--- src/rtl/rename_pkg.sv ---
// Shared constants, output-lane record and ring-pointer helper for the rename stage.
package rename_pkg;

  localparam int DEF_WIDTH        = 2;
  localparam int DEF_COMMIT_WIDTH = 2;
  localparam int DEF_ARCH_REGS    = 32;
  localparam int DEF_PHYS_REGS    = 64;

  localparam int PW = $clog2(DEF_PHYS_REGS);
  localparam int AW = $clog2(DEF_ARCH_REGS);

  typedef struct packed {
    logic          valid;
    logic [PW-1:0] ps1;
    logic [PW-1:0] ps2;
    logic [PW-1:0] pd;
    logic [PW-1:0] old_pd;
  } rename_lane_t;

  // Advance a ring index; inc is always smaller than depth.
  function automatic int ring_add(input int ptr, input int inc, input int depth);
    int sum;
    sum = ptr + inc;
    return (sum >= depth) ? sum - depth : sum;
  endfunction

endpackage

--- src/rtl/free_list_fifo.sv ---
// Circular free list of physical registers: WIDTH pop ports via a head window,
// COMMIT_WIDTH push ports at tail. p0 is filtered out on push.
module free_list_fifo #(
  parameter  int WIDTH        = 2,
  parameter  int COMMIT_WIDTH = 2,
  parameter  int ARCH_REGS    = 32,
  parameter  int PHYS_REGS    = 64,
  localparam int PW           = $clog2(PHYS_REGS),
  localparam int CW           = $clog2(WIDTH + 1)
) (
  input  logic                       clk,
  input  logic                       rst,
  input  logic [CW-1:0]              pop_count,
  input  logic [COMMIT_WIDTH-1:0]    push_valid,
  input  logic [COMMIT_WIDTH*PW-1:0] push_pd,
  output logic [WIDTH*PW-1:0]        head_pd,
  output logic [PW:0]                count
);
  import rename_pkg::*;

  localparam int DEPTH = PHYS_REGS - ARCH_REGS;
  localparam int IW    = (DEPTH > 1) ? $clog2(DEPTH) : 1;

  logic [PW-1:0]           mem_q [DEPTH];
  logic [IW-1:0]           head_q;
  logic [IW-1:0]           tail_q;
  logic [PW:0]             count_q;
  logic [COMMIT_WIDTH-1:0] push_en;
  logic [IW-1:0]           push_idx [COMMIT_WIDTH];
  logic [PW:0]             push_total;

  always_comb begin
    // NOTE: every combinational output gets a default first so no path leaves it unassigned (no latch).
    head_pd = '0;
    for (int k = 0; k < WIDTH; k++) begin
      head_pd[k*PW +: PW] = mem_q[IW'(ring_add(int'(head_q), k, DEPTH))];
    end
  end

  // Accepted pushes are packed into consecutive tail slots in slot order.
  always_comb begin
    int n;
    n          = 0;
    push_en    = '0;
    push_total = '0;
    for (int c = 0; c < COMMIT_WIDTH; c++) begin
      push_idx[c] = IW'(ring_add(int'(tail_q), n, DEPTH));
      push_en[c]  = push_valid[c] && (push_pd[c*PW +: PW] != '0);
      if (push_en[c]) n++;
    end
    push_total = (PW+1)'(n);
  end

  // NOTE: sequential state uses non-blocking assignments so every register samples pre-edge values.
  always_ff @(posedge clk or posedge rst) begin
    if (rst) begin
      // NOTE: this storage is reset because its post-reset contents are architecturally defined.
      for (int k = 0; k < DEPTH; k++) mem_q[k] <= PW'(ARCH_REGS + k);
      head_q  <= '0;
      tail_q  <= '0;
      count_q <= (PW+1)'(DEPTH);
    end else begin
      for (int c = 0; c < COMMIT_WIDTH; c++) begin
        if (push_en[c]) mem_q[push_idx[c]] <= push_pd[c*PW +: PW];
      end
      head_q  <= IW'(ring_add(int'(head_q), int'(pop_count), DEPTH));
      tail_q  <= IW'(ring_add(int'(tail_q), int'(push_total), DEPTH));
      count_q <= count_q + push_total - (PW+1)'(pop_count);
    end
  end

  assign count = count_q;

endmodule

--- src/rtl/rename_stage_nw.sv ---
// N-lane register rename: RAT lookup with in-group bypass, free-list allocation,
// one registered output stage with ready/valid on both sides.
module rename_stage_nw #(
  parameter  int WIDTH        = rename_pkg::DEF_WIDTH,
  parameter  int COMMIT_WIDTH = rename_pkg::DEF_COMMIT_WIDTH,
  parameter  int ARCH_REGS    = rename_pkg::DEF_ARCH_REGS,
  parameter  int PHYS_REGS    = rename_pkg::DEF_PHYS_REGS,
  localparam int PW           = $clog2(PHYS_REGS),
  localparam int AW           = $clog2(ARCH_REGS)
) (
  input  logic                       clk,
  input  logic                       rst,
  input  logic [WIDTH-1:0]           in_valid,
  input  logic [WIDTH-1:0]           in_wen,
  input  logic [WIDTH*AW-1:0]        in_rs1,
  input  logic [WIDTH*AW-1:0]        in_rs2,
  input  logic [WIDTH*AW-1:0]        in_rd,
  output logic                       in_ready,
  output logic [WIDTH-1:0]           out_valid,
  input  logic                       out_ready,
  output logic [WIDTH*PW-1:0]        out_ps1,
  output logic [WIDTH*PW-1:0]        out_ps2,
  output logic [WIDTH*PW-1:0]        out_pd,
  output logic [WIDTH*PW-1:0]        out_old_pd,
  input  logic [COMMIT_WIDTH-1:0]    commit_valid,
  input  logic [COMMIT_WIDTH*PW-1:0] commit_pd,
  output logic [PW:0]                free_count
);
  import rename_pkg::*;

  localparam int CW = $clog2(WIDTH + 1);

  rename_lane_t       lane_d [WIDTH];
  rename_lane_t       lane_q [WIDTH];
  logic [PW-1:0]      rat_q  [ARCH_REGS];
  logic [PW-1:0]      new_pd [WIDTH];
  logic [WIDTH*PW-1:0] head_pd;
  logic [WIDTH-1:0]   alloc;
  logic [CW-1:0]      pop_count;
  logic               accept;

  free_list_fifo #(
    .WIDTH       (WIDTH),
    .COMMIT_WIDTH(COMMIT_WIDTH),
    .ARCH_REGS   (ARCH_REGS),
    .PHYS_REGS   (PHYS_REGS)
  ) u_free_list (
    .clk       (clk),
    .rst       (rst),
    .pop_count (pop_count),
    .push_valid(commit_valid),
    .push_pd   (commit_pd),
    .head_pd   (head_pd),
    .count     (free_count)
  );

  // Conservative: a full WIDTH worth of free registers, regardless of lane contents.
  assign in_ready = ((out_valid == '0) || out_ready) && (free_count >= (PW+1)'(WIDTH));
  assign accept   = (|in_valid) && in_ready;

  always_comb begin
    int n;
    n = 0;
    for (int i = 0; i < WIDTH; i++) begin
      alloc[i]  = in_valid[i] && in_wen[i] && (in_rd[i*AW +: AW] != '0);
      new_pd[i] = '0;
      if (alloc[i]) begin
        new_pd[i] = head_pd[n*PW +: PW];
        n++;
      end
    end
    pop_count = accept ? CW'(n) : '0;
  end

  // Later lanes see the newest in-group producer; ascending scan lets the highest lane win.
  always_comb begin
    logic [AW-1:0] s1, s2, d, rdi;
    logic [PW-1:0] p1, p2, po;
    for (int j = 0; j < WIDTH; j++) begin
      s1 = in_rs1[j*AW +: AW];
      s2 = in_rs2[j*AW +: AW];
      d  = in_rd[j*AW +: AW];
      p1 = rat_q[s1];
      p2 = rat_q[s2];
      po = rat_q[d];
      for (int i = 0; i < WIDTH; i++) begin
        rdi = in_rd[i*AW +: AW];
        if (i < j && alloc[i]) begin
          if (rdi == s1) p1 = new_pd[i];
          if (rdi == s2) p2 = new_pd[i];
          if (rdi == d)  po = new_pd[i];
        end
      end
      if (s1 == '0) p1 = '0;
      if (s2 == '0) p2 = '0;
      lane_d[j] = '0;
      if (in_valid[j]) begin
        lane_d[j].valid = 1'b1;
        lane_d[j].ps1   = p1;
        lane_d[j].ps2   = p2;
        if (alloc[j]) begin
          lane_d[j].pd     = new_pd[j];
          lane_d[j].old_pd = po;
        end
      end
    end
  end

  always_ff @(posedge clk or posedge rst) begin
    if (rst) begin
      for (int j = 0; j < WIDTH; j++) lane_q[j] <= '0;
      for (int a = 0; a < ARCH_REGS; a++) rat_q[a] <= PW'(a);
    end else if (accept) begin
      for (int j = 0; j < WIDTH; j++) lane_q[j] <= lane_d[j];
      // Duplicate rd: the later lane's assignment is the one that lands.
      for (int i = 0; i < WIDTH; i++) begin
        if (alloc[i]) rat_q[in_rd[i*AW +: AW]] <= new_pd[i];
      end
    end else if (out_ready) begin
      for (int j = 0; j < WIDTH; j++) lane_q[j].valid <= 1'b0;
    end
  end

  always_comb begin
    out_valid  = '0;
    out_ps1    = '0;
    out_ps2    = '0;
    out_pd     = '0;
    out_old_pd = '0;
    for (int j = 0; j < WIDTH; j++) begin
      out_valid[j]            = lane_q[j].valid;
      out_ps1[j*PW +: PW]     = lane_q[j].ps1;
      out_ps2[j*PW +: PW]     = lane_q[j].ps2;
      out_pd[j*PW +: PW]      = lane_q[j].pd;
      out_old_pd[j*PW +: PW]  = lane_q[j].old_pd;
    end
  end

endmodule

--- config.mk ---
export PLATFORM = ihp-sg13g2
export DESIGN_NAME = rename_stage_nw
export DESIGN_NICKNAME = d
export VERILOG_FILES = /design/src/rtl/rename_pkg.sv /design/src/rtl/free_list_fifo.sv /design/src/rtl/rename_stage_nw.sv
export SDC_FILE = /design/constraint.sdc
export NUM_CORES = 2
export LEC_CHECK = 0
export BUFFER_PORTS_ARGS = -buffer_cell sg13g2_buf_2
export CAP_MARGIN = 20
export CORE_ASPECT_RATIO = 1.75
export CORE_UTILIZATION = 60
export DETAILED_ROUTE_END_ITERATION = 10
export PLACE_DENSITY = 0.79
export SETUP_SLACK_MARGIN = 0.3
export SLEW_MARGIN = 25
export SYNTH_ARGS = -nofsm -noshare
export SYNTH_HDL_FRONTEND = slang
export SYNTH_SLANG_ARGS = --single-unit
--- constraint.sdc ---
create_clock -name clk -period 24.2 [get_ports clk]
set_input_delay 0 -clock clk [delete_from_list [all_inputs] [get_ports clk]]
set_output_delay 0 -clock clk [all_outputs]
set_load 0.1 [all_outputs]
# Word-level counts from Yosys, hierarchy flattened
# Cells that the tools add are included.
# W data, S select, Z words.
# word_totals
reg_bits,451
latchBits,0
ramBits,0
rom_bits,0
input_bits,51
output_inout_bits,58
wordCells,222
mem_count,0
# classes
n_addsub,14
n_mul,1
div,0
magnitude_cmp,21
eq_ne,3
shift,1
mux,71
bitwise,10
reduce_logical,24
# op_table
cell,count
$mux W192,5
$bwmux W192,4
$bmux W6 S5,8
$mux W6,32
$demux W6 S5,4
$ge A6 B6 Y1 const B,11
$mux W25,2
$not A5 Y6,8
$mul A32 B3 Y31 const B,1
$shiftx A12 B32 Y6,1
$mux W5,6
$sub A5 B1 Y5 const B,6
$ge A5 B6 Y1 const B,4
$lt A6 B1 Y1 const B,4
$mux W12,2
$logic_not A5 Y1,4
$eq A5 B5 Y1,3
$logic_and A1 B1 Y1,12
$reduce_bool A6 Y1,2
$not A5 Y5,2
$reduce_bool A5 Y1,2
$add A5 B7 Y8,1
$ge A8 B6 Y1 const B,1
$add A7 B7 Y7,1
other kinds (13),19

# Longest topological paths before layout
# logic_depth
depth_word,13
ltp_mapped,15
depth_no_buf,8

# Hierarchy
# Synthesis repeated with hierarchy kept, for this count alone.
# unflattened
hier_cells,4096
area_unflattened_um2,66434.6
# modules_own_cells
mod,n_inst,cells_each,area_each_um2,seq_area_each_um2
rename_stage_nw,1,2488,40455.5,11561.4
free_list_fifo,1,1608,25979.1,10238.7

# Worst setup path before layout
# OpenSTA, ideal clock, no wires.
# synth_timing
kind,reg-to-reg
start,"register u_free_list.count_q[2], in the netlist u_free_list.count[2]"
end,register out_ps2[10] (netlist name)
setup_ns,0.120
t_arrival_ns,1.796
t_required_ns,24.080
setup_slack_ns,22.284
stages_incl_launch_ff,13
path_buffers,4
synth_period_minus_slack_ns,1.916
path_cell_list,dfrbpq_1 > buf_2 > nor3_2 > nand3_1 > buf_1 > and2_1 > buf_1 > nand2_1 > a21o_1 > buf_1 > inv_1 > a22oi_1 > inv_1
# synth_between
elab_chain_len,3
# synth_rtl
element,line,rtl
start: declaration,free_list_fifo.sv:27,logic [PW:0] count_q;
start signal: assignment,free_list_fifo.sv:61,count_q <= (PW+1)'(DEPTH);
start signal: assignment,free_list_fifo.sv:68,count_q <= count_q + push_total - (PW+1)'(pop_count);
$ge A7 B2 Y1,rename_stage_nw.sv:58,assign in_ready = ((out_valid == '0) || out_ready) && (free_count >= (PW+1)'(WIDTH));
$logic_and A1 B1 Y1,rename_stage_nw.sv:58,
named net in_ready,rename_stage_nw.sv:18,"output logic in_ready,"
$logic_and A1 B1 Y1,rename_stage_nw.sv:59,assign accept = (|in_valid) && in_ready;
# The timed path passes the listed nets, and every way through them passes these cells.
# A chain may end at the register's enable or synchronous reset.

# Worst setup path after layout
# layout_timing
start,register u_free_list.head_q[1]
end,register rat_q[31] (netlist bit)
# layout_between
elab_chain_len,12
word_cells_on_any_way,23
cone_classes,3 x add/sub; 2 x order compare; 1 x shift; 15 x mux; 2 x bitwise
# layout_rtl
element,line,rtl
start: declaration,free_list_fifo.sv:25,logic [IW-1:0] head_q;
start signal: assignment,free_list_fifo.sv:66,"head_q <= IW'(ring_add(int'(head_q), int'(pop_count), DEPTH));"
"parallel branches: the longest is 11 deep, another holds $add A5 B1 Y6",--,
$mux W192 (*),rename_stage_nw.sv:117,if (alloc[i]) rat_q[in_rd[i*AW +: AW]] <= new_pd[i];
end signal: indexed assignment,rename_stage_nw.sv:117,
end: declaration,rename_stage_nw.sv:35,logic [PW-1:0] rat_q [ARCH_REGS];
# Mark *: on every way between the ends. The select of a mux whose other input is x is not followed.

==> flow_summary.toml <==
[routing]
post_drt_wl_per_cell_um = 49.9
drt_iter0_drc = 4634
drt_pre_antenna_iters = 5
routed_via_density = 8.91
vias = 33700
drc = 0
antenna_left = 0
wl_um = 189000

[finish]
fin_util_pct = 61.5
syn_to_final_growth_pct = 1.57
drive_gt1_share_pct = 6.04
fillers = 5380
nets = 3829
insertedDiodeCount = 0

[clock_tree]
clk_pin_slew_ps = 30
cts_resized = 0
root_buffer = "buf_16"
clock-sinks = 445
post-cts-setup-buffer-count = 0
insertion_delay_ps = 300
cts_tree = "done"
cts_made_buffers = 65
clk_path_buf_depth = 3
cts_hold_buf = 16
htreeDepth = 3

[synth]
ys_warn_count = 1
ys_top_cells_by_area = "dfrbpq_1 (34%), mux4_1 (24%), nand2_1 (5.4%), a22oi_1 (4.7%), buf_1 (4.3%)"
synth_seq_area_share_pct = 33.7
synth_seq_cells = 445
ys_types = 37
yosysTopAreaCell = "dfrbpq_1"
yosysTopAreaCellShare_pct = 33.7
postSynthNetCount = 3874
postSynthAreaPerCell_um2 = 16.9
syn_inst = 3823
syn-cell-area_um2 = 64700

[critical_path]
arrival_ps = 3660
worstPathRequired_ps = 24360
critical_path.max_fanout = 8
critical_path_class = "flip-flop to flip-flop"
worstSetupEndpointType = "flip-flop"
worst_setup_path_start_kind = "flip-flop"

[global_routing]
grt_max_degree = 9
grt_pass1_wl_um = 264000
grt_remaining_overflow = 0
track_usage_pct = 18.0
antenna_found_initial = 0
grt_pass1_vias = 30400

[place]
port_buffers = 108
gp_congestion = 0.677
detailed_place_hpwl_um = 155000
place_ws_ps = 20860

[sta]
fanout_violations = 0
fmax_mhz = 286
rsz0062_at_grt = "false"
finClkSkew_ps = 13.8
tightest_slew_ps = 1190
relSlewSlack_pct = 52.3
fin_crit_sh_pct = 14.5
fin_crit_ps = 3500
fin_tns_setup_ps = 0
hold_viol = 0
layout_setup_ws_ps = 20700
slew_viol_final = 0
setup_viol = 0

[floorplan]
fp.dieH_um = 469
start_util_pct = 60.6
rows = 114
ios = 109
n_tap_cell = 0
die_w_um = 283
die_area_um2 = 133000
core_um2 = 107000

[hold_path]
hold_class = "primary input to flip-flop"

[job]
maxCapViolations = 0

[power]
p_per_area_nw_per_um2 = 58.5
p_leak_nw = 2950
power.total_mw = 3.84
irDropWorstVdd_mv = 2.71

[outcome]
status = "completed"
placed cells by master, fill, tap and decap left out, types with 28 or more instances in the layout:
cell	instances
nand2b_1	36
nor2_2	30
inv_1	275
nand2_1	483
a21o_1	63
mux4_1	403
nand3_1	44
o21ai_1	273
a21oi_1	85
xnor2_1	31
a22oi_1	278
a221oi_1	130
mux2_1	81
nor2_1	324
dfrbpq_1	445
buf_2	108
buf_1	397
nor3_1	54
nor2b_1	33
and2_1	28
buf_16	65
kinds of logic after synthesis:
logic type	synth area share [%]
flip-flops	33.7
multiplexers	26.0
AND/OR/NAND/NOR	13.6
AO/OA/AOI/OAI	14.0
XOR/XNOR	0.920
buffers and inverters	11.8
critical path: stages (launching register included):
cell and delay (ps):
dfrbpq_1 260, buf_1 180, buf_1 260, buf_1 230, buf_1 250, buf_1 260
mux4_1 190, mux4_1 270, a21oi_1 430, and2_1 270, buf_1 180, buf_1 200
buf_1 220, a22oi_1 90, o21ai_1 60
flip-flops by register name, summed over array words and instances (netlist names):
name / flops
rat_q: 186
out_valid: 2
u_free_list.head_q: 5
u_free_list.mem_q: 192
out_pd: 12
u_free_list.count: 7
out_ps2: 12
out_ps1: 12
u_free_list.tail_q: 5
out_old_pd: 12
power by group:
group          total [mW]  switching [mW]  internal [mW]
clock network       0.620           0.225          0.393
registers            1.68           0.282           1.40
logic                1.54           0.905          0.639
total                3.84            1.41           2.43
routing by layer:
metal,global-route usage (%),vias up,routed length [um]
Metal5,0,-,678
Metal4,9.83,138,46500
Metal3,20.0,3520,61100
Metal2,45.8,15700,80300
Metal1,-,14300,-
through the flow:
step / area (um^2) / hold WS (ps) / instances
2_1_floorplan: 64700 / 73.8 / 3823
3_3_place_gp: 62500 / 154 / 3695
3_5_place_dp: 62500 / 160 / 3695
4_1_cts: 65700 / 13.2 / 3777
5_1_grt: 65700 / 43.5 / 3777
6_report: 65700 / 74.4 / 3777
cell usage after synthesis, drive strengths merged:
library cell  instances
nand3                44
nor4                 12
mux2                 81
nand4                 9
nand3b               10
a22oi               278
a221oi              130
nor3                 57
inv                 281
or2                  19
nand2               489
nor2                354
mux4                403
a21oi                91
a21o                 63
and2                 28
or3                   6
nand2b               36
dfrbpq              445
buf                 633
nor2b                34
o21ai               273
or4                   1
xor2                 10
xnor2                31
and3                  5
layout make-up:
cell class	instances	area (um^2)	area share (%)
timing repair buffer	521	4120	6.28
inverter	281	1540	2.35
sequential	445	21800	33.2
multi-input combinational	2464	35300	53.7
clock buffer	66	2970	4.52
path summary, 6_finish.rpt:
kind | endpoint | slack [ps] | startpoint | cells after the start
max | rat_q[31] | 20700 | u_free_list.head_q[1] | 14
min | out_ps1[10] | 70 | in_rs1[9] | 5
max reg2reg | rat_q[31] | 20700 | u_free_list.head_q[1] | 14
min reg2reg | out_old_pd[1] | 280 | out_old_pd[1] | 2
max in group asynchronous | u_free_list.count[6] | 21980 | rst | 11
min in group asynchronous | out_old_pd[10] | 410 | rst | 3
Note: power is estimated with default switching activity, not from simulation.
